**config.mk**
```make
export PLATFORM = asap7
export DESIGN_NAME = score_seg_renderer
export DESIGN_NICKNAME = d
export VERILOG_FILES = /design/src/rtl/pong_pkg.sv /design/src/rtl/bcd_seg7_decode.sv /design/src/rtl/score_seg_renderer.sv
export SDC_FILE = /design/constraint.sdc
export NUM_CORES = 1
export LEC_CHECK = 0
export ABC_AREA = 1
export BUFFER_PORTS_ARGS = -buffer_cell BUFx2_ASAP7_75t_R
export CORE_ASPECT_RATIO = 0.8
export CORE_MARGIN = 1
export CORE_UTILIZATION = 42
export CORNER = TC
export DETAILED_ROUTE_END_ITERATION = 12
export SLEW_MARGIN = 10
export SYNTH_ARGS = -nofsm -noshare
export SYNTH_HDL_FRONTEND = slang
export SYNTH_SLANG_ARGS = --single-unit
```
**constraint.sdc**
```tcl
# times in ps, capacitances in fF
create_clock -name clk -period 570 [get_ports clk]
set_clock_uncertainty 15 [all_clocks]
set_input_delay 85.5 -clock clk [delete_from_list [all_inputs] [get_ports clk]]
set_output_delay 85.5 -clock clk [all_outputs]
set_load 0.5 [all_outputs]
```
**src/rtl/pong_pkg.sv**
```systemverilog
// Shared constants and types for the pong renderers: segment indices,
// unscaled seven-segment glyph geometry and the BCD digit type.
package pong_pkg;

  localparam int SEG_A = 0;
  localparam int SEG_B = 1;
  localparam int SEG_C = 2;
  localparam int SEG_D = 3;
  localparam int SEG_E = 4;
  localparam int SEG_F = 5;
  localparam int SEG_G = 6;

  localparam int SEG_THICK = 5;
  localparam int SEG_LEN   = 16;
  localparam int CELL_W    = 26;
  localparam int CELL_H    = 39;

  typedef logic [3:0] bcd_t;

  // Half-open interval test [lo, hi) on an 11-bit cell coordinate.
  function automatic logic in_span(input logic [10:0] v, input int lo, input int hi);
    return (v >= 11'(lo)) && (v < 11'(hi));
  endfunction

endpackage

```
**src/rtl/bcd_seg7_decode.sv**
```systemverilog
// Combinational BCD to seven-segment decoder, active-high segments a..g
// on bits SEG_A..SEG_G; codes 10..15 decode to blank.
module bcd_seg7_decode
  import pong_pkg::*;
(
  input  bcd_t       bcd,
  output logic [6:0] seg
);

  // Bit order {g,f,e,d,c,b,a}.
  always_comb begin
    // NOTE: default first so every path assigns seg and no latch is inferred.
    seg = 7'b000_0000;
    unique case (bcd)
      4'd0:    seg = 7'b011_1111;
      4'd1:    seg = 7'b000_0110;
      4'd2:    seg = 7'b101_1011;
      4'd3:    seg = 7'b100_1111;
      4'd4:    seg = 7'b110_0110;
      4'd5:    seg = 7'b110_1101;
      4'd6:    seg = 7'b111_1101;
      4'd7:    seg = 7'b000_0111;
      4'd8:    seg = 7'b111_1111;
      4'd9:    seg = 7'b110_1111;
      default: seg = 7'b000_0000;
    endcase
  end

endmodule

```
**src/rtl/score_seg_renderer.sv**
```systemverilog
// Saturating BCD score counter plus a 2-stage pixel pipeline that draws the
// score as scaled seven-segment digits. Optional blink-on-change: SCORE_FLASH_EN.
module score_seg_renderer
  import pong_pkg::*;
#(
  parameter int DIGITS       = 2,
  parameter int SCALE        = 1,
  parameter int DIGIT_GAP    = 8,
  parameter int FLASH_FRAMES = 30
) (
  input  logic                clk,
  input  logic                reset,
  input  logic [9:0]          start_x,
  input  logic [9:0]          start_y,
  input  logic [9:0]          x,
  input  logic [9:0]          y,
  input  logic                pix_valid_in,
  input  logic                score_inc,
  input  logic                score_clr,
  input  logic                frame_tick,
  output logic [4*DIGITS-1:0] score,
  output logic                max_reached,
  output logic                pix_valid_out,
  output logic                display
);

  localparam int CW    = CELL_W * SCALE;
  localparam int CH    = CELL_H * SCALE;
  localparam int PITCH = CW + DIGIT_GAP;
  localparam int T     = SEG_THICK * SCALE;
  localparam int L     = SEG_LEN * SCALE;
  localparam int Y_MID = 17 * SCALE;
  localparam int Y_LOW = 22 * SCALE;
  localparam int Y_BOT = 34 * SCALE;

  // ---------------- score counter ----------------
  logic [4*DIGITS-1:0] score_q, score_d;
  logic                max_q, max_d;
  logic                carry;

  always_comb begin
    score_d = score_q;
    carry   = 1'b1;
    if (score_clr) begin
      score_d = '0;
    end else if (score_inc && !max_q) begin
      // Low nibble is the LSD; ripple the decimal carry toward digit 0.
      for (int j = 0; j < DIGITS; j++) begin
        if (carry) begin
          if (score_q[4*j +: 4] == 4'd9) begin
            score_d[4*j +: 4] = 4'd0;
          end else begin
            score_d[4*j +: 4] = score_q[4*j +: 4] + 4'd1;
            carry             = 1'b0;
          end
        end
      end
    end
    max_d = 1'b1;
    for (int j = 0; j < DIGITS; j++) begin
      if (score_d[4*j +: 4] != 4'd9) max_d = 1'b0;
    end
  end

  // ---------------- stage 1: locate cell ----------------
  logic [10:0] dx, dy, rem;
  logic        found;
  logic        in_box1_d, in_box1_q;
  logic [10:0] cx_d, cx_q, cy_d, cy_q;
  bcd_t        nib_d, nib_q;
  logic        valid1_q;

  always_comb begin
    dx        = {1'b0, x} - {1'b0, start_x};
    dy        = {1'b0, y} - {1'b0, start_y};
    // NOTE: blocking assignments here model a combinational chain; rem is
    // rewritten step by step within one evaluation.
    rem       = dx;
    found     = 1'b0;
    in_box1_d = 1'b0;
    cx_d      = '0;
    cy_d      = dy;
    nib_d     = '0;
    if (!dx[10] && !dy[10] && (dy < 11'(CH))) begin
      for (int i = 0; i < DIGITS; i++) begin
        if (!found) begin
          if (rem < 11'(CW)) begin
            in_box1_d = 1'b1;
            cx_d      = rem;
            nib_d     = score_q[4*(DIGITS-1-i) +: 4];
            found     = 1'b1;
          end else if (rem < 11'(PITCH)) begin
            found = 1'b1;  // inter-digit gap
          end else begin
            rem = rem - 11'(PITCH);
          end
        end
      end
    end
  end

  // ---------------- stage 2: segment hit ----------------
  logic [6:0] seg_lit, seg_hit;
  logic       blank;
  logic       display_d, display_q;
  logic       valid2_q;

  bcd_seg7_decode u_decode (
    .bcd (nib_q),
    .seg (seg_lit)
  );

  always_comb begin
    seg_hit        = '0;
    seg_hit[SEG_A] = in_span(cx_q, T, T + L)   && in_span(cy_q, 0, T);
    seg_hit[SEG_B] = in_span(cx_q, T + L, CW)  && in_span(cy_q, T, Y_MID);
    seg_hit[SEG_C] = in_span(cx_q, T + L, CW)  && in_span(cy_q, Y_LOW, Y_BOT);
    seg_hit[SEG_D] = in_span(cx_q, T, T + L)   && in_span(cy_q, Y_BOT, CH);
    seg_hit[SEG_E] = in_span(cx_q, 0, T)       && in_span(cy_q, Y_LOW, Y_BOT);
    seg_hit[SEG_F] = in_span(cx_q, 0, T)       && in_span(cy_q, T, Y_MID);
    seg_hit[SEG_G] = in_span(cx_q, T, T + L)   && in_span(cy_q, Y_MID, Y_LOW);
    display_d      = (|(seg_hit & seg_lit)) && in_box1_q && valid1_q && !blank;
  end

`ifdef SCORE_FLASH_EN
  localparam int FW = ($clog2(FLASH_FRAMES + 1) < 3) ? 3 : $clog2(FLASH_FRAMES + 1);

  logic [FW-1:0] flash_q, flash_d;
  logic          score_changed;

  always_comb begin
    score_changed = score_clr || (score_inc && !max_q);
    flash_d       = flash_q;
    if (score_changed) begin
      flash_d = FW'(FLASH_FRAMES);
    end else if (frame_tick && (flash_q != '0)) begin
      flash_d = flash_q - FW'(1);
    end
    blank = (flash_q != '0) && flash_q[2];
  end

  always_ff @(posedge clk) begin
    if (reset) flash_q <= '0;
    else       flash_q <= flash_d;
  end
`else
  logic unused_frame_tick;
  assign unused_frame_tick = frame_tick;
  assign blank             = 1'b0;
`endif

  // ---------------- state registers ----------------
  always_ff @(posedge clk) begin
    // NOTE: non-blocking assignments for all state so every flop samples
    // the pre-edge values regardless of statement order.
    if (reset) begin
      score_q   <= '0;
      max_q     <= 1'b0;
      in_box1_q <= 1'b0;
      cx_q      <= '0;
      cy_q      <= '0;
      nib_q     <= '0;
      valid1_q  <= 1'b0;
      valid2_q  <= 1'b0;
      display_q <= 1'b0;
    end else begin
      score_q   <= score_d;
      max_q     <= max_d;
      in_box1_q <= in_box1_d;
      cx_q      <= cx_d;
      cy_q      <= cy_d;
      nib_q     <= nib_d;
      valid1_q  <= pix_valid_in;
      valid2_q  <= valid1_q;
      display_q <= display_d;
    end
  end

  assign score         = score_q;
  assign max_reached   = max_q;
  assign pix_valid_out = valid2_q;
  assign display       = display_q;

endmodule

```
**asap7_excerpts/config.mk**
```make
# From asap7/config.mk (excerpt)
# A value set with ?= is a default, which the design's own settings replace.
export DONT_USE_CELLS          = *x1p*_ASAP7* *xp*_ASAP7*
export DONT_USE_CELLS          += SDF* ICG*
export PLACE_DENSITY ?= 0.60
export MIN_ROUTING_LAYER       ?= M2
export MIN_CLK_ROUTING_LAYER   ?= M4
export MAX_ROUTING_LAYER       ?= M7
```
**asap7_excerpts/tech.lef**
```lef
# From asap7/lef/asap7_tech_1x_201209.lef (excerpt)
LAYER M1
  TYPE ROUTING ;
  DIRECTION VERTICAL ;
  PITCH 0.036 ;
  WIDTH 0.018 ;
END M1
LAYER M2
  TYPE ROUTING ;
  DIRECTION HORIZONTAL ;
  WIDTH 0.018 ;
  PITCH 0.045 0.036 ;
END M2
LAYER M3
  TYPE ROUTING ;
  DIRECTION VERTICAL ;
  PITCH 0.036 ;
  WIDTH 0.018 ;
END M3
LAYER M4
  TYPE ROUTING ;
  DIRECTION HORIZONTAL ;
  PITCH 0.048 ;
  WIDTH 0.024 ;
END M4
LAYER M5
  TYPE ROUTING ;
  DIRECTION VERTICAL ;
  PITCH 0.048 ;
  WIDTH 0.024 ;
END M5
LAYER M6
  TYPE ROUTING ;
  DIRECTION HORIZONTAL ;
  PITCH 0.064 ;
  WIDTH 0.032 ;
END M6
LAYER M7
  TYPE ROUTING ;
  DIRECTION VERTICAL ;
  PITCH 0.064 ;
  WIDTH 0.032 ;
  TYPE ROUTING ;
  DIRECTION VERTICAL ;
END M7
# From asap7/lef/asap7sc7p5t_28_R_1x_220121a.lef (excerpt)
SITE asap7sc7p5t
  CLASS CORE ;
  SIZE 0.054 BY 0.270 ;
END asap7sc7p5t
```
**asap7_excerpts/setRC.tcl**
```tcl
# From asap7/setRC.tcl (excerpt)
# Resistance in kohm and capacitance in fF, per um of wire. Final timing uses extracted values instead.
set_layer_rc -layer M2 -resistance 4.62311E-02 -capacitance 1.84542E-01
set_layer_rc -layer M3 -resistance 3.63251E-02 -capacitance 1.53955E-01
set_layer_rc -layer M4 -resistance 2.03083E-02 -capacitance 1.89434E-01
set_layer_rc -layer M5 -resistance 1.93005E-02 -capacitance 1.71593E-01
set_layer_rc -layer M6 -resistance 1.18619E-02 -capacitance 1.76146E-01
set_layer_rc -layer M7 -resistance 1.25311E-02 -capacitance 1.47030E-01
set_wire_rc -signal -resistance 3.23151E-02 -capacitance 1.73323E-01
set_wire_rc -clock -resistance 5.13971E-02 -capacitance 1.44549E-01
```
**asap7_excerpts/cells.lib**
```liberty
/* Parts of the Liberty data used for synthesis and timing (excerpt, values as in the source). It
   holds, for a selection of cell families, the type with the most total area after synthesis (run
   1). Some cells of the worst setup path after synthesis (run 1) are included. Some of that path's
   arcs have their delay table, with only the index points near the path's slews and loads. Of an
   arc's conditions, only those that set its delay on the path are kept. Units and nominal
   conditions, the same in each file, are given once. Everything else is left out. */
/* asap7/lib/NLDM/asap7sc7p5t_AO_RVT_TT_nldm_211120.lib.gz */
library (asap7sc7p5t_AO_RVT_TT_nldm_211120) {
  delay_model : table_lookup;
  capacitive_load_unit (1,ff);
  leakage_power_unit : "1pW";
  time_unit : "1ps";
  voltage_unit : "1V";
  nom_temperature : 25;
  nom_voltage : 0.7;
  operating_conditions (PVT_0P7V_25C) {
    process : 1;
    temperature : 25;
    voltage : 0.7;
  }
  lu_table_template (delay_template_7x7_x1) {
    variable_1 : input_net_transition;
    variable_2 : total_output_net_capacitance;
  }
  cell (AOI21x1_ASAP7_75t_R) {
    area : 0.11664;
    pin (Y) {
      direction : output;
      function : "(!A1 * !B) + (!A2 * !B)";
      timing () {
        related_pin : "A1";
        timing_sense : negative_unate;
        timing_type : combinational;
        cell_rise (delay_template_7x7_x1) {
          index_1 ("5, 10, 20");
          index_2 ("0.72, 1.44, 2.88");
          values ( \
            "9.76198, 12.7172, 18.4167", \
            "11.0027, 13.9756, 19.7324", \
            "13.1862, 16.4899, 22.2574" \
          );
        }
      }
    }
    pin (A1) {
      direction : input;
      capacitance : 1.11252;
    }
    pin (A2) {
      direction : input;
      capacitance : 0.963289;
    }
    pin (B) {
      direction : input;
      capacitance : 1.13437;
    }
  }
}
/* asap7/lib/NLDM/asap7sc7p5t_INVBUF_RVT_TT_nldm_220122.lib.gz */
library (asap7sc7p5t_INVBUF_RVT_TT_nldm_211120) {
  lu_table_template (delay_template_7x7_x1) {
    variable_1 : input_net_transition;
    variable_2 : total_output_net_capacitance;
  }
  cell (INVx1_ASAP7_75t_R) {
    area : 0.04374;
    pin (Y) {
      direction : output;
      function : "!A";
      timing () {
        related_pin : "A";
        timing_sense : negative_unate;
        timing_type : combinational;
        cell_rise (delay_template_7x7_x1) {
          index_1 ("5, 10, 20");
          index_2 ("0.72, 1.44, 2.88");
          values ( \
            "6.90715, 9.84125, 15.5755", \
            "8.69936, 11.6159, 17.3129", \
            "11.5932, 15.2686, 21.1646" \
          );
        }
      }
    }
    pin (A) {
      direction : input;
      capacitance : 0.619928;
    }
  }
}
/* asap7/lib/NLDM/asap7sc7p5t_SEQ_RVT_TT_nldm_220123.lib */
library (asap7sc7p5t_SEQ_RVT_TT_nldm_220123) {
  cell (DFFHQNx1_ASAP7_75t_R) {
    area : 0.2916;
    leakage_power () {
      value : 229.737;
    }
    pin (QN) {
      direction : output;
      function : "IQN";
    }
    pin (CLK) {
      direction : input;
      capacitance : 0.474736;
    }
    pin (D) {
      direction : input;
      capacitance : 0.558822;
    }
    ff (IQN,IQNN) {
      clocked_on : "CLK";
      next_state : "!D";
    }
  }
}
/* asap7/lib/NLDM/asap7sc7p5t_SIMPLE_RVT_TT_nldm_211120.lib.gz */
library (asap7sc7p5t_SIMPLE_RVT_TT_nldm_211120) {
  lu_table_template (delay_template_7x7_x1) {
    variable_1 : input_net_transition;
    variable_2 : total_output_net_capacitance;
  }
  cell (FAx1_ASAP7_75t_R) {
    area : 0.20412;
    pin (CON) {
      direction : output;
      function : "(!A * !B) + (!A * !CI) + (!B * !CI)";
    }
    pin (SN) {
      direction : output;
      function : "(A * B * !CI) + (A * !B * CI) + (!A * B * CI) + (!A * !B * !CI)";
      timing () {
        related_pin : "CON";
        timing_sense : negative_unate;
        timing_type : combinational_rise;
        when : "(!A * !B * CI)";
        cell_rise (delay_template_7x7_x1) {
          index_1 ("40, 80");
          index_2 ("0.72, 1.44, 2.88");
          values ( \
            "21.7195, 27.3014, 36.4748", \
            "28.6751, 36.5068, 48.7636" \
          );
        }
      }
    }
    pin (A) {
      direction : input;
      capacitance : 1.82696;
    }
    pin (B) {
      direction : input;
      capacitance : 1.99671;
    }
    pin (CI) {
      direction : input;
      capacitance : 1.49446;
    }
  }
  cell (NAND2x1_ASAP7_75t_R) {
    area : 0.08748;
    leakage_power () {
      value : 91.2355;
    }
    pin (Y) {
      direction : output;
      function : "(!A) + (!B)";
    }
    pin (A) {
      direction : input;
      capacitance : 0.990183;
    }
    pin (B) {
      direction : input;
      capacitance : 0.990331;
    }
  }
  cell (NAND3x2_ASAP7_75t_R) {
    area : 0.2916;
    pin (Y) {
      direction : output;
      function : "(!A) + (!B) + (!C)";
      timing () {
        related_pin : "A";
        timing_sense : negative_unate;
        timing_type : combinational;
        cell_rise (delay_template_7x7_x1) {
          index_1 ("40, 80");
          index_2 ("2.88, 5.76, 11.52");
          values ( \
            "24.3837, 31.6093, 43.3951", \
            "33.1407, 42.8769, 57.9245" \
          );
        }
      }
    }
    pin (A) {
      direction : input;
      capacitance : 2.64384;
    }
    pin (B) {
      direction : input;
      capacitance : 2.58437;
    }
    pin (C) {
      direction : input;
      capacitance : 2.38467;
    }
  }
  cell (NOR2x1_ASAP7_75t_R) {
    area : 0.08748;
    leakage_power () {
      value : 82.0628;
    }
    pin (Y) {
      direction : output;
      function : "(!A * !B)";
    }
    pin (A) {
      direction : input;
      capacitance : 1.00136;
    }
    pin (B) {
      direction : input;
      capacitance : 1.01718;
    }
  }
  cell (NOR2x2_ASAP7_75t_R) {
    area : 0.1458;
    pin (Y) {
      direction : output;
      function : "(!A * !B)";
      timing () {
        related_pin : "B";
        timing_sense : negative_unate;
        timing_type : combinational;
        cell_rise (delay_template_7x7_x1) {
          index_1 ("5, 10, 20");
          index_2 ("1.44, 2.88");
          values ( \
            "8.34589, 11.2507", \
            "9.89096, 12.8734", \
            "12.4282, 16.01" \
          );
        }
      }
    }
    pin (A) {
      direction : input;
      capacitance : 1.93079;
    }
    pin (B) {
      direction : input;
      capacitance : 2.05083;
    }
  }
}
```
## After elaboration in Yosys (flattened, before gate mapping)

Memory sizes are Yosys's and may differ from the RTL's. A register that Yosys moved wholly into a read port is not among the register bits.
Index checks and enable logic that the tools add are counted.

| word-level totals | value |
|---|---|
| input port bits | 46 |
| bits in writable memories | 0 |
| flip-flop bits (word level) | 35 |
| logic and storage cells | 87 |
| output and inout bits | 11 |
| memories kept | 1 |
| bits in latches | 0 |
| bits in read-only memories | 112 |

| operators by class | value |
|---|---|
| shift-type cells | 0 |
| mux-type cells | 25 |
| bitwise operators | 2 |
| order comparisons | 18 |
| eq/ne operators | 4 |
| multiply operators | 0 |
| reduce and logical (&&, ||, !) cells | 24 |
| $add $sub $neg | 5 |
| divide/modulo/power cells | 0 |

Memory list:

| memory | depth | width | rd ports | clocked after memory_dff | write ports | line | source |
|---|---|---|---|---|---|---|---|
| (no name shown) | 16 | 7 | 1 | 1 | 0 | bcd_seg7_decode.sv:14 | `unique case (bcd)` |

Operators by type and width:

| operator | count |
|---|---|
| $lt A11 B5 Y1 const B | 6 |
| $mux W11 | 6 |
| $lt A11 B6 Y1 const B | 4 |
| $ge A11 B5 Y1 const B | 3 |
| $mux W4 | 7 |
| $ge A11 B3 Y1 const B | 2 |
| $lt A11 B3 Y1 const B | 2 |
| $sub A10 B10 Y11 | 2 |
| $logic_and A1 B1 Y1 | 18 |
| $mux W8 | 2 |
| $ge A11 B6 Y1 const B | 1 |
| $sub A11 B6 Y11 const B | 1 |
| $mux W1 | 10 |
| $add A4 B1 Y4 const B | 2 |
| $eq A4 B4 Y1 const B | 2 |
| $ne A4 B4 Y1 const B | 2 |
| $and A7 B7 Y7 | 1 |
| $reduce_or A7 Y1 | 1 |
| $reduce_or A2 Y1 | 2 |
| $logic_not A1 Y1 | 3 |
| $not A1 Y1 | 1 |

## Logic depth before layout (Yosys ltp)

Gate-level depths: netlist (run 1).

| logic depth | value |
|---|---|
| depth after elaboration | 9 |
| depth in mapped cells | 20 |
| gate-level depth less buffers | 20 |

## Hierarchy

From an unflattened synthesis (run 1), not the netlist that was laid out.

| second synthesis, totals | value |
|---|---|
| cell total of the unflattened synthesis | 430 |
| area, all modules | 47.822 µm² |

By module, submodules not included:

| module | area each (µm²) | times used | cells each | seq. area each (µm²) |
|---|---|---|---|---|
| score_seg_renderer | 45.008 | 1 | 404 | 9.623 |
| bcd_seg7_decode | 2.814 | 1 | 26 | 0.000 |

## Worst setup path before layout (run 1)

OpenSTA, ideal clock, no wires.

| path | value |
|---|---|
| kind | input-to-reg |
| start point | in y[0] |
| end point | reg, netlist name u_decode.seg[3] |
| required time | 534.9 ps |
| arrival time | 501.4 ps |
| cell stages on the path | 17 |
| path slack | 33.5 ps |
| buffers on the path | 0 |
| setup time | 20.1 ps |
| path through | INVx1 -> NAND2x1 -> AOI21x1 -> OAI22x1 -> FAx1 -> FAx1 -> INVx1 -> AND2x2 -> AOI21x1 -> NOR3x1 -> NAND3x1 -> NOR2x1 -> NAND3x2 -> OAI21x1 -> AOI21x1 -> XOR2x2 -> NOR2x2 |

| on the way | value |
|---|---|
| elaborated cells between the ends (all ways) | 8 |
| those cells by class | add/sub (1); order compare (1); mux (1); bitwise (1); reduce/logical (4) |

RTL lines:

| item | line | source |
|---|---|---|
| start: declaration | score_seg_renderer.sv:16 | `input logic [9:0] y,` |
| $sub A10 B10 Y11 | score_seg_renderer.sv:75 | `dy = {1'b0, y} - {1'b0, start_y};` |
| net cy_d[4] | score_seg_renderer.sv:69 | `logic [10:0] cx_d, cx_q, cy_d, cy_q;` |
| $lt A11 B6 Y1 | score_seg_renderer.sv:84 | `if (!dx[10] && !dy[10] && (dy < 11'(CH))) begin` |
| $logic_and A1 B1 Y1 | score_seg_renderer.sv:84 |  |
| $not A1 Y1 (no line) | n/a |  |
| $reduce_or A2 Y1 (no line) | n/a |  |
| $mux W4 (no line) | n/a |  |

The timed path passes the listed nets, and every way through them passes these cells.
A chain may end at the register's enable or synchronous reset.

## Final worst setup path (run 1)

| path | value |
|---|---|
| start point | in y[0] |
| end point | reg, netlist name u_decode.seg[3] |

| on the way | value |
|---|---|
| elaborated cells between the ends (all ways) | 8 |
| those cells by class | add/sub (1); order compare (1); mux (1); bitwise (1); reduce/logical (4) |

RTL lines:

| item | line |
|---|---|
| $sub A10 B10 Y11 | score_seg_renderer.sv:75 |
| net cy_d[4] | score_seg_renderer.sv:69 |
| $lt A11 B6 Y1 | score_seg_renderer.sv:84 |
| $logic_and A1 B1 Y1 | score_seg_renderer.sv:84 |
| $not A1 Y1 (no line) | n/a |
| $reduce_or A2 Y1 (no line) | n/a |
| $mux W4 (no line) | n/a |

The timed path passes the listed nets, and every way through them passes these cells.

## The excerpt's cells in the synthesized netlist (run 1)

Instances and area:

| cell | count | area (µm²) |
|---|---|---|
| DFFHQNx1 | 36 | 10.498 |
| NOR2x1 | 50 | 4.374 |
| NAND2x1 | 46 | 4.024 |
| INVx1 | 88 | 3.849 |
| AOI21x1 | 30 | 3.499 |
| NOR2x2 | 6 | 0.875 |
| FAx1 | 4 | 0.816 |
| NAND3x2 | 2 | 0.583 |
| types not in the excerpt (30) | 181 | 21.506 |
| all cells | 443 | 50.024 |

## Worst setup path after synthesis (run 1), arc by arc

OpenSTA, ideal clock, no wires.

| launch | value |
|---|---|
| kind | input-to-reg |
| arrival at the input port | 85.5 ps |

Arcs:

| cell | timing arc | edges | input slew (ps) | load capacitance (fF) | arc delay (ps) | arrival at the output (ps) |
|---|---|---|---|---|---|---|
| INVx1 | A to Y | fall to rise | 0.0 | 0.99 | 6.2 | 91.7 |
| NAND2x1 | B to Y | rise to fall | 10.2 | 2.63 | 13.8 | 105.5 |
| AOI21x1 | B to Y | fall to rise | 19.7 | 1.21 | 16.8 | 122.3 |
| OAI22x1 | A2 to Y | rise to fall | 19.9 | 1.49 | 15.9 | 138.2 |
| FAx1 | CI to CON | fall to rise | 18.2 | 2.63 | 37.8 | 176.1 |
| FAx1 | CI to CON | rise to fall | 64.7 | 2.54 | 43.1 | 219.1 |
| FAx1 | CON to SN | fall to rise | 53.8 | 0.62 | 23.2 | 242.4 |
| INVx1 | A to Y | rise to fall | 39.0 | 1.54 | 18.1 | 260.5 |
| AND2x2 | B to Y | fall to fall | 19.8 | 1.11 | 23.6 | 284.0 |
| AOI21x1 | A1 to Y | fall to rise | 9.8 | 1.18 | 12.9 | 296.9 |
| NOR3x1 | C to Y | rise to fall | 18.8 | 1.15 | 18.0 | 314.9 |
| NAND3x1 | C to Y | fall to rise | 19.5 | 2.33 | 26.2 | 341.1 |
| NOR2x1 | B to Y | rise to fall | 34.1 | 7.04 | 38.4 | 379.5 |
| NAND3x2 | A to Y | fall to rise | 54.1 | 3.50 | 29.2 | 408.7 |
| OAI21x1 | A2 to Y | rise to fall | 31.5 | 2.75 | 19.8 | 428.5 |
| AOI21x1 | B to Y | fall to rise | 25.1 | 3.05 | 25.9 | 454.4 |
| XOR2x2 | A to Y | rise to fall | 35.4 | 3.24 | 37.2 | 491.6 |
| NOR2x2 | B to Y | fall to rise | 18.0 | 0.56 | 9.8 | 501.4 |

| end of the path | value |
|---|---|
| arrival time | 501.4 ps |
| required time | 534.9 ps |
| path slack | 33.5 ps |

==> out/qor.csv, run 1 <==
stage,metric,value,unit
logic_synthesis,Post-Syn Nets,493,
logic_synthesis,compound-cell area share of the yosys netlist,18.83,%
logic_synthesis,largest family of logic cells by synthesized area,simple AND/OR/NAND/NOR gates,
placed_design,placed insts,568,
setup_path,critical path class,in2reg,
pwr,sequential power share,35.2,%
logic_synthesis,largest area contributor in the netlist,DFFHQNx1,
floorplan,chip height,11.76,um
clock_network,Sink Count,36,
timing,FMAX,1978,MHz
logic_synthesis,Syn Inst Count,443,
cells_and_area,Final Core Density,49.61,%
clock_network,worst skew pair latency,55,ps
logic_synthesis,Yosys top cell area share,20.99,%
route,DR pass1 iterations,2,
timing,Slew Limit Fails,0,
pwr,Power Total,226.7,uW
logic_synthesis,Simple-Gate Fraction of Synth Area,37.95,%
timing,Slew @ Worst Pin,84.20,ps
clock_network,cts hold-fix bufs,0,
pwr,Static Leakage,44.42,nW
global_routing,largest net degree at the start of global routing,15,
floorplan,Die Area,167.0,um2
global_routing,first-pass GRT wire length,1358,um
logic_synthesis,YS warnings,1,
route,wire per inst,1.342,um
timing,RSZ-0062 raised after global routing,no,
setup_path,CP Capture Type,flop,
route,DR vias/cell,5.816,
logic_synthesis,Async SR Flop Fraction,0,%
logic_synthesis,Yosys cell types,38,
floorplan,Rows,35,
cells_and_area,post-route non-filler standard cell count,576,
setup_path,CP arrival,534,ps
setup_path,startpoint type of the worst setup path,primary input,
timing,final period utilization,88.72,%
route,Residual DRC,0,
logic_synthesis,post-synthesis sequential area ratio,20.99,%
clock_network,CTS tree,done,
global_routing,vias in the first global route,3348,
timing,final-report setup violation count,0,
logic_synthesis,most common flop cell mapped by yosys,DFFHQNx1,
placed_design,dpl ws,-3.493,ps
pwr,clock power share,22.1,%
logic_synthesis,Adder-Cell Fraction of Synth Area,1.894,%
timing,Slew HR,73.69,%
placed_design,Final Wtd Congestion,0.5183,
placed_design,IO buf count,55,
setup_path,Critical Path RT,599,ps
logic_synthesis,count of state elements after synthesis,36,
clock_network,H-tree depth,2,
placed_design,Post-DP HPWL,706.1,um
route,initial drt markers,45,
route,vias,3350,
floorplan,Starting Density,43.57,%
cells_and_area,share of layout cells above drive strength 1,32.61,%
clock_network,clock tree buffer depth,2,
clock_network,clk root buf,BUFx4,
worst_hold_path,worst min path class,in2reg,
job,max-cap violations,0,
timing,minimum clock period,505.7,ps
clock_network,Post-CTS Resized,0,
logic_synthesis,"top cells by area, synth","DFFHQNx1 (21%), NOR2x1 (8.7%), NAND2x1 (8.0%)",
pwr,switching power,82.64,uW
pwr,combinational power share,42.7,%
logic_synthesis,Syn Std Cell Area,50.02,um2
timing,Setup TNS,0,ps
cells_and_area,final instance area,56.96,um2
pwr,Cell Int Power,144.0,uW
run_status,status,"finished, final reports clean",
pwr,PwrDens,3980,nW/um2
timing,setup ws final,64.31,ps
logic_synthesis,Synth Area per Inst,0.1129,um2
floorplan,core box area,114.8,um2
cells_and_area,NumNets Final,555,
timing,Hold Slack,33.45,ps
placed_design,DP Area,56.10,um2
global_routing,Global Route Usage Sum,6.171,%
cells_and_area,Area Overhead vs Synth,13.87,%
logic_synthesis,xor/xnor share of the synthesized area,10.58,%
pwr,VDD IR-drop max,1.341,mV
clock_network,postcts setup bufs,0,
route,Final ANT Viol Nets,0,
setup_path,worst-path fanout max,5,
clock_network,CTS Buf Count,5,
floorplan,Ports,57,
route,Routed WL,773,um
cells_and_area,# diodes,0,
pwr,Switching Fraction,36.45,%
floorplan,die width,14.20,um
timing,Final Hold Viols,0,
global_routing,GR Overflow Total,0,
clock_network,clock-pin slew on the worst setup and hold paths,21,ps
[layout make-up]
class	instances	area, um2
fill	653	57.85
multi-input combinational	303	34.64
sequential	36	10.50
inverter	102	4.739
timing repair buffer	57	4.184
tap	70	2.041
clock buffer	7	0.7873
clock inverter	1	0.07290
[state kept, by name, indices dropped and copies added (netlist names)]
| signal | cells |
|---|---|
| max_reached | 1 |
| in_box1_q | 1 |
| u_decode.seg | 7 |
| cy_q | 11 |
| display | 1 |
| pix_valid_out | 1 |
| cx_q | 5 |
| score | 8 |
| valid1_q | 1 |
[cells in the final DEF (no fill, tap or decap), types with 3 or more instances in the layout]
cell,n
AND2x2,20
AND3x1,12
AO21x1,8
AOI21x1,30
AOI22x1,4
BUFx2,56
BUFx4,5
DFFHQNx1,36
FAx1,4
INVx1,88
INVx2,10
INVx3,4
NAND2x1,46
NAND2x2,11
NAND3x1,12
NOR2x1,50
NOR2x2,6
NOR3x1,5
OA21x2,6
OAI21x1,26
OR2x2,3
OR3x1,8
XNOR2x2,12
XOR2x2,21
[Yosys cell counts (8+ instances only)]
cell       n
INVx1     88
NOR2x1    50
NAND2x1   46
DFFHQNx1  36
AOI21x1   30
OAI21x1   26
XOR2x2    21
AND2x2    20
AND3x1    12
NAND3x1   12
XNOR2x2   12
NAND2x2   11
INVx2     10
AO21x1     8
OR3x1      8
[final timing paths]
path,from,end,slack [ps],depth (start not counted)
max,y[0],u_decode.seg[3],64,18
min reg2reg,valid1_q,pix_valid_out,39,1
min,pix_valid_in,valid1_q,33,2
max reg2reg,max_reached,max_reached,270,7
[power by group through the flow]
| stage | registers (mW) | logic [mW] | clock network [mW] |
|---|---|---|---|
| after floorplan | 0.0826 | 0.0828 | 0 |
| after global placement | 0.0827 | 0.0968 | 0 |
| after detailed placement | 0.0828 | 0.0976 | 0 |
| after CTS | 0.0797 | 0.0978 | 0.0515 |
| after global routing | 0.0799 | 0.102 | 0.0540 |
| final | 0.0797 | 0.0969 | 0.0501 |
[metal layers]
metal  track usage, %  wire [um]
M2              15.21        359
M7                  0          0
M3              10.70        323
M6                  0          0
M4              2.469         50
M5              1.995         40
[worst max-delay path: stages]
cell and delay (ps):
BUFx2 17, INVx1 10, NAND2x1 15, AOI21x1 18, OAI22x1 17, FAx1 35, FAx1 69, INVx1 19
AND2x2 24, AOI21x1 15, NOR3x1 20, NAND3x1 28, NOR2x1 41, NAND3x2 25, OAI21x1 19, AOI21x1 27
XOR2x2 38, NOR2x2 10
[cells by family (layout without fill, tap and decap cells)]
group | after synthesis | after routing
compound gates | 81 | 81
xor+xnor | 33 | 33
flops | 36 | 36
buf+inv | 104 | 167
simple gates | 184 | 184
fa+ha+maj | 5 | 5
(Power assumes the default switching activity.)
==> run 2: changes to the inputs <==
--- a/config.mk
+++ b/config.mk
@@ -15,4 +15,6 @@
 export SLEW_MARGIN = 10
 export SYNTH_ARGS = -nofsm -noshare
 export SYNTH_HDL_FRONTEND = slang
+export SYNTH_HIERARCHICAL = 1
+export SYNTH_MINIMUM_KEEP_SIZE = 0
 export SYNTH_SLANG_ARGS = --single-unit
==> run 2 against run 1 <==
Compared with the run above: final area shrank 5.1%; global-route usage increased by 0.14 points; total power shrank 7.4%; non-clock buffer count fell by 2; clock power shrank 16%; sequential cell count shrank 3; register-to-register slack got worse by 46 ps; synthesized cell count shrank 2.9%; sequential share of layout area fell by 0.63 points.
==> out/qor.csv, run 2 <==
stage,metric,value,unit
cells_and_area,final instance area,54.08,um2
timing,Slew @ Worst Pin,101.1,ps
global_routing,M3 Use GR,10.90,%
cells_and_area,"commonest non-fill, non-tap cell in the layout",INVx1,
placed_design,dpl ws,13.86,ps
clock_network,H-tree depth,2,
timing,setup ws final,79.42,ps
pwr,VDD IR-drop max,1.207,mV
cells_and_area,Final Core Density,48.17,%
cells_and_area,NumNets Final,538,
timing,Slew HR,68.41,%
timing,minimum clock period,490.6,ps
logic_synthesis,Async SR Flop Fraction,0,%
logic_synthesis,xor/xnor share of the synthesized area,13.17,%
setup_path,Critical Path RT,596,ps
setup_path,CP arrival,517,ps
setup_path,startpoint type of the worst setup path,primary input,
logic_synthesis,"top cells by area, synth","DFFHQNx1 (20%), NOR2x1 (9.9%), XOR2x2 (8.7%)",
floorplan,chip height,11.54,um
timing,Final Hold Viols,0,
placed_design,Final Wtd Congestion,0.5370,
cells_and_area,share of layout cells above drive strength 1,29.51,%
logic_synthesis,count of state elements after synthesis,33,
placed_design,IO buf count,55,
global_routing,GR Overflow Total,0,
logic_synthesis,largest area contributor in the netlist,DFFHQNx1,
clock_network,CTS Buf Count,5,
pwr,Static Leakage,41.84,nW
route,Routed WL,790,um
route,DR vias/cell,6.048,
logic_synthesis,largest family of logic cells by synthesized area,simple AND/OR/NAND/NOR gates,
setup_path,critical path class,in2reg,
cells_and_area,max reg flops,11,
timing,RSZ-0062 raised after global routing,no,
cells_and_area,Biggest register,cy_q,
setup_path,worst-path fanout max,10,
logic_synthesis,Syn Inst Count,430,
global_routing,first-pass GRT wire length,1362,um
logic_synthesis,Simple-Gate Fraction of Synth Area,34.24,%
clock_network,Post-CTS Resized,0,
logic_synthesis,most common flop cell mapped by yosys,DFFHQNx1,
clock_network,worst skew pair latency,55,ps
clock_network,cts hold-fix bufs,0,
global_routing,M2 Usage GRT,16.18,%
logic_synthesis,most common cell in the netlist,INVx1,
pwr,PwrDens,3883,nW/um2
floorplan,core box area,112.3,um2
timing,FMAX,2038,MHz
clock_network,CTS tree,done,
setup_path,CP Capture Type,flop,
global_routing,vias in the first global route,3193,
timing,Slew Limit Fails,0,
floorplan,die width,13.93,um
global_routing,global routing M4 resource utilization,2.190,%
timing,Setup TNS,0,ps
clock_network,clock tree buffer depth,2,
global_routing,largest net degree at the start of global routing,13,
route,wire per inst,1.416,um
logic_synthesis,post-synthesis sequential area ratio,20.12,%
global_routing,Global Route Usage Sum,6.307,%
timing,final-report setup violation count,0,
route,DR pass1 iterations,2,
cells_and_area,Area Overhead vs Synth,13.08,%
logic_synthesis,Synth Area per Inst,0.1112,um2
global_routing,GR peak layer,M2,
logic_synthesis,YS warnings,33,
floorplan,Ports,57,
run_status,status,"finished, final reports clean",
logic_synthesis,Yosys top cell area share,20.12,%
clock_network,Sink Count,33,
floorplan,Die Area,160.8,um2
logic_synthesis,compound-cell area share of the yosys netlist,21.55,%
clock_network,clock-pin slew on the worst setup and hold paths,19,ps
placed_design,Post-DP HPWL,708.9,um
placed_design,DP Area,53.35,um2
route,initial drt markers,60,
timing,Hold Slack,36.31,ps
worst_hold_path,worst min path class,in2reg,
clock_network,postcts setup bufs,0,
logic_synthesis,Post-Syn Nets,481,
cells_and_area,most frequent cells in the layout,"INVx1 (81), BUFx2 (58), NOR2x1 (54), NAND2x1 (45)",
route,Final ANT Viol Nets,0,
job,max-cap violations,0,
logic_synthesis,Syn Std Cell Area,47.82,um2
timing,final period utilization,86.07,%
route,Residual DRC,0,
cells_and_area,# diodes,0,
logic_synthesis,Post-synth top cells,"INVx1 (81), NOR2x1 (54), NAND2x1 (45)",
logic_synthesis,Adder-Cell Fraction of Synth Area,2.134,%
floorplan,Starting Density,42.60,%
route,vias,3375,
clock_network,clk root buf,BUFx4,
logic_synthesis,Yosys cell types,31,
setup_path,"reg-to-reg slack, setup",224,ps
floorplan,Rows,35,
run 2: cell count changes after synthesis, sizes merged, moves of 4 or more:
| cell | change |
|---|---|
| OR3 | +5 |
| AO21 | +8 |
| AOI22 | -4 |
| AND4 | +4 |
| NAND3 | -10 |
| XOR2 | +5 |
| NAND2 | -9 |
| INV | -19 |
run 2: worst max-delay path, stage by stage:
cell and delay, ps:
BUFx2 17, INVx1 10, NOR2x1 18, INVx1 28
FAx1 94, INVx1 43, NOR2x2 27, NAND2x2 21
NOR2x2 15, OAI21x1 27, INVx1 17, AOI21x1 15
AOI21x1 12, AOI21x1 43, AND3x1 38
run 2: stage by stage:
step	total power, mW	instances
finish	0.2100	558
global route	0.2188	558
CTS	0.2114	558
detailed placement	0.1709	550
global placement	0.1701	550
floorplan	0.1554	430
run 2: path summary, 6_finish.rpt:
path | start | end | cells past startpoint
worst max-delay path | start_x[0] | cx_q[2] | 15
worst min-delay path | pix_valid_in | valid1_q | 2
worst max register to register | score[0] | max_reached | 10
worst min register to register | valid1_q | pix_valid_out | 1
run 2: layer usage:
layer | up-vias | share of wire, % | wire, um
M6 | 0 | 0 | 0
M2 | 1751 | 48 | 377
M3 | 132 | 41 | 327
M1 | 1452 | - | -
M7 | - | 0 | 0
M5 | 0 | 4.3 | 34
M4 | 40 | 6.5 | 51
run 2: layout make-up:
cell class	instances	area, um2
Fill cell	638	58.19
Multi-Input combinational cell	309	34.00
Sequential cell	33	9.623
Timing Repair Buffer	55	4.010
Inverter	83	3.674
Tap cell	70	2.041
Clock buffer	8	0.7290
run 2: logic make-up (layout without fill, tap and decap cells):
logic type | count (synthesis) | after routing
buf+inv | 88 | 146
flops | 33 | 33
fa+ha+maj | 5 | 5
xor+xnor | 39 | 39
simple gates | 173 | 173
compound gates | 92 | 92
run 2: report_power, final:
group	total, mW	switching, mW	internal (mW)
clock	0.0423	0.0213	0.0210
combinational	0.0932	0.0514	0.0418
sequential	0.0744	0.00199	0.0724
==> run 3: changes to the inputs <==
--- a/config.mk
+++ b/config.mk
@@ -9,7 +9,7 @@
 export BUFFER_PORTS_ARGS = -buffer_cell BUFx2_ASAP7_75t_R
 export CORE_ASPECT_RATIO = 0.8
 export CORE_MARGIN = 1
-export CORE_UTILIZATION = 42
+export CORE_UTILIZATION = 24
 export CORNER = TC
 export DETAILED_ROUTE_END_ITERATION = 12
 export SLEW_MARGIN = 10
==> run 3 against run 2 <==
Compared with the run above: count of clock-buffer cells in the layout decreased by 2; non-clock buffer count unchanged; wire length increased by 6.8%; clock power increased by 46%; critical path depth decreased by 1; global-route usage decreased by 2.2 points; worst setup slack got worse by 0.59 ps; die area increased by 62%; cell count increased by 3.9%; hold slack got worse by 3.7 ps.
==> out/qor.csv, run 3 (synthesis results as in run 2) <==
stage,metric,value,unit
global_routing,Global Route Usage Sum,4.108,%
floorplan,Rows,46,
placed_design,IO buf count,55,
route,Routed WL,844,um
route,Residual DRC,0,
setup_path,CP dominant cell by count,INVx1,
setup_path,Worst Path Buf+Inv,4,
cells_and_area,area of the multi-input gates,34.00,um2
global_routing,GR Overflow Total,0,
route,M4 routed WL,51,um
cells_and_area,filler instances,919,
clock_network,clock tree buffer depth,2,
setup_path,Top Family by Delay on Critical Path,simple AND/OR/NAND/NOR gates,
clock_network,Post-CTS Resized,0,
clock_network,clk root buf,BUFx4,
setup_path,worst-path fanout max,10,
setup_path,critical path class,in2reg,
clock_network,Sink Count,33,
run_status,status,"finished, final reports clean",
timing,Slew @ Worst Pin,98.47,ps
timing,Setup TNS,0,ps
floorplan,core box area,195.2,um2
timing,RSZ-0062 raised after global routing,no,
timing,Final Hold Viols,0,
global_routing,first-pass GRT wire length,1453,um
clock_network,cts hold-fix bufs,0,
route,Routed M3 length,388,um
floorplan,Ports,57,
pwr,Static Leakage,42.55,nW
route,Final ANT Viol Nets,0,
clock_network,CTS tree,done,
clock_network,postcts setup bufs,0,
cells_and_area,Final Core Density,28.24,%
setup_path,CP Capture Type,flop,
route,DR pass1 iterations,3,
timing,Slew HR,69.23,%
clock_network,clock-pin slew on the worst setup and hold paths,22,ps
setup_path,CP peak stage delay,94,ps
timing,minimum clock period,491.2,ps
timing,Hold Slack,32.65,ps
cells_and_area,max reg flops,11,
cells_and_area,most frequent cells in the layout,"INVx1 (81), BUFx2 (55), NOR2x1 (54), NAND2x1 (45)",
setup_path,CP Launch Point,start_x[0],
setup_path,"Max stage delay cell, worst path",FAx1,
worst_hold_path,worst min path class,in2reg,
global_routing,M2 Usage GRT,9.548,%
setup_path,CP arrival,520,ps
floorplan,chip height,14.63,um
route,M2 WL,365,um
setup_path,worst r2r src,score[0],
setup_path,Critical Path RT,599,ps
global_routing,vias in the first global route,3361,
clock_network,worst skew pair latency,56,ps
pwr,PwrDens,4154,nW/um2
cells_and_area,Biggest register,cy_q,
global_routing,global routing M4 resource utilization,1.261,%
global_routing,M3 Use GR,7.952,%
cells_and_area,Area Overhead vs Synth,15.24,%
placed_design,Post-DP HPWL,762.4,um
timing,final period utilization,86.17,%
route,wire per inst,1.455,um
route,initial drt markers,97,
route,vias,3363,
job,max-cap violations,0,
timing,setup ws final,78.84,ps
cells_and_area,share of layout cells above drive strength 1,29.51,%
floorplan,die width,17.78,um
placed_design,dpl ws,9.337,ps
cells_and_area,Reg area,9.623,um2
floorplan,Die Area,260.1,um2
placed_design,Final Wtd Congestion,0.5084,
global_routing,GR peak layer,M2,
cells_and_area,# diodes,0,
pwr,VDD IR-drop max,1.145,mV
clock_network,H-tree depth,2,
global_routing,largest net degree at the start of global routing,13,
worst_hold_path,Worst Hold Launch,pix_valid_in,
route,DR vias/cell,5.798,
cells_and_area,NumNets Final,538,
timing,Slew Limit Fails,0,
floorplan,Starting Density,24.50,%
cells_and_area,"commonest non-fill, non-tap cell in the layout",INVx1,
clock_network,CTS Buf Count,5,
timing,final-report setup violation count,0,
timing,FMAX,2036,MHz
setup_path,startpoint type of the worst setup path,primary input,
setup_path,worst-path cell chain,BUFx2 -> INVx1 -> NOR2x1 -> INVx1 -> FAx1 -> INVx1 -> NOR2x2 -> NAND2x2 -> NOR2x2 -> OAI21x1 -> OAI21x1 -> XOR2x2 -> AOI21x1 -> AND3x1,
run 3: cell count changes in the layout (fill, tap and decap cells not counted), sizes merged:
cell and change:
BUF -2, INV +2
run 3: path summary, 6_finish.rpt:
kind	slack [ps]	end	depth (start not counted)
max	79	cx_q[2]	14
min	33	valid1_q	2
max reg2reg	229	max_reached	10
min reg2reg	42	pix_valid_out	1
run 3: where the power goes:
part | switching (mW) | internal [mW] | total [mW] | leakage [nW]
Sequential | 0.00198 | 0.0722 | 0.0742 | 7.34
Combinational | 0.0513 | 0.0418 | 0.0931 | 33.7
Clock | 0.0265 | 0.0351 | 0.0616 | 1.52
run 3: area by class of cell:
class / instances / area share (%)
multi-input cells: 309 / 61.69
repair buffers: 55 / 7.275
flip-flops and latches: 33 / 17.46
inverters: 83 / 6.667
well taps: 92 / 4.868
clock inverters: 2 / 0.3175
clock buffers: 6 / 1.720
run 3: layer usage:
| layer | vias up | part of all wire, % |
|---|---|---|
| M5 | 0 | 4.5 |
| M4 | 44 | 6.0 |
| M3 | 110 | 46 |
| M6 | 0 | 0 |
| M1 | 1452 | - |
| M7 | - | 0 |
| M2 | 1757 | 43 |
run 3: metrics by stage:
step,power (mW),cells,area [um2]
CTS,0.2303,580,55.11
global placement,0.1697,572,53.99
detailed placement,0.1708,572,53.99
finish,0.2289,580,55.11
global route,0.2365,580,55.11
floorplan,0.1554,430,47.82
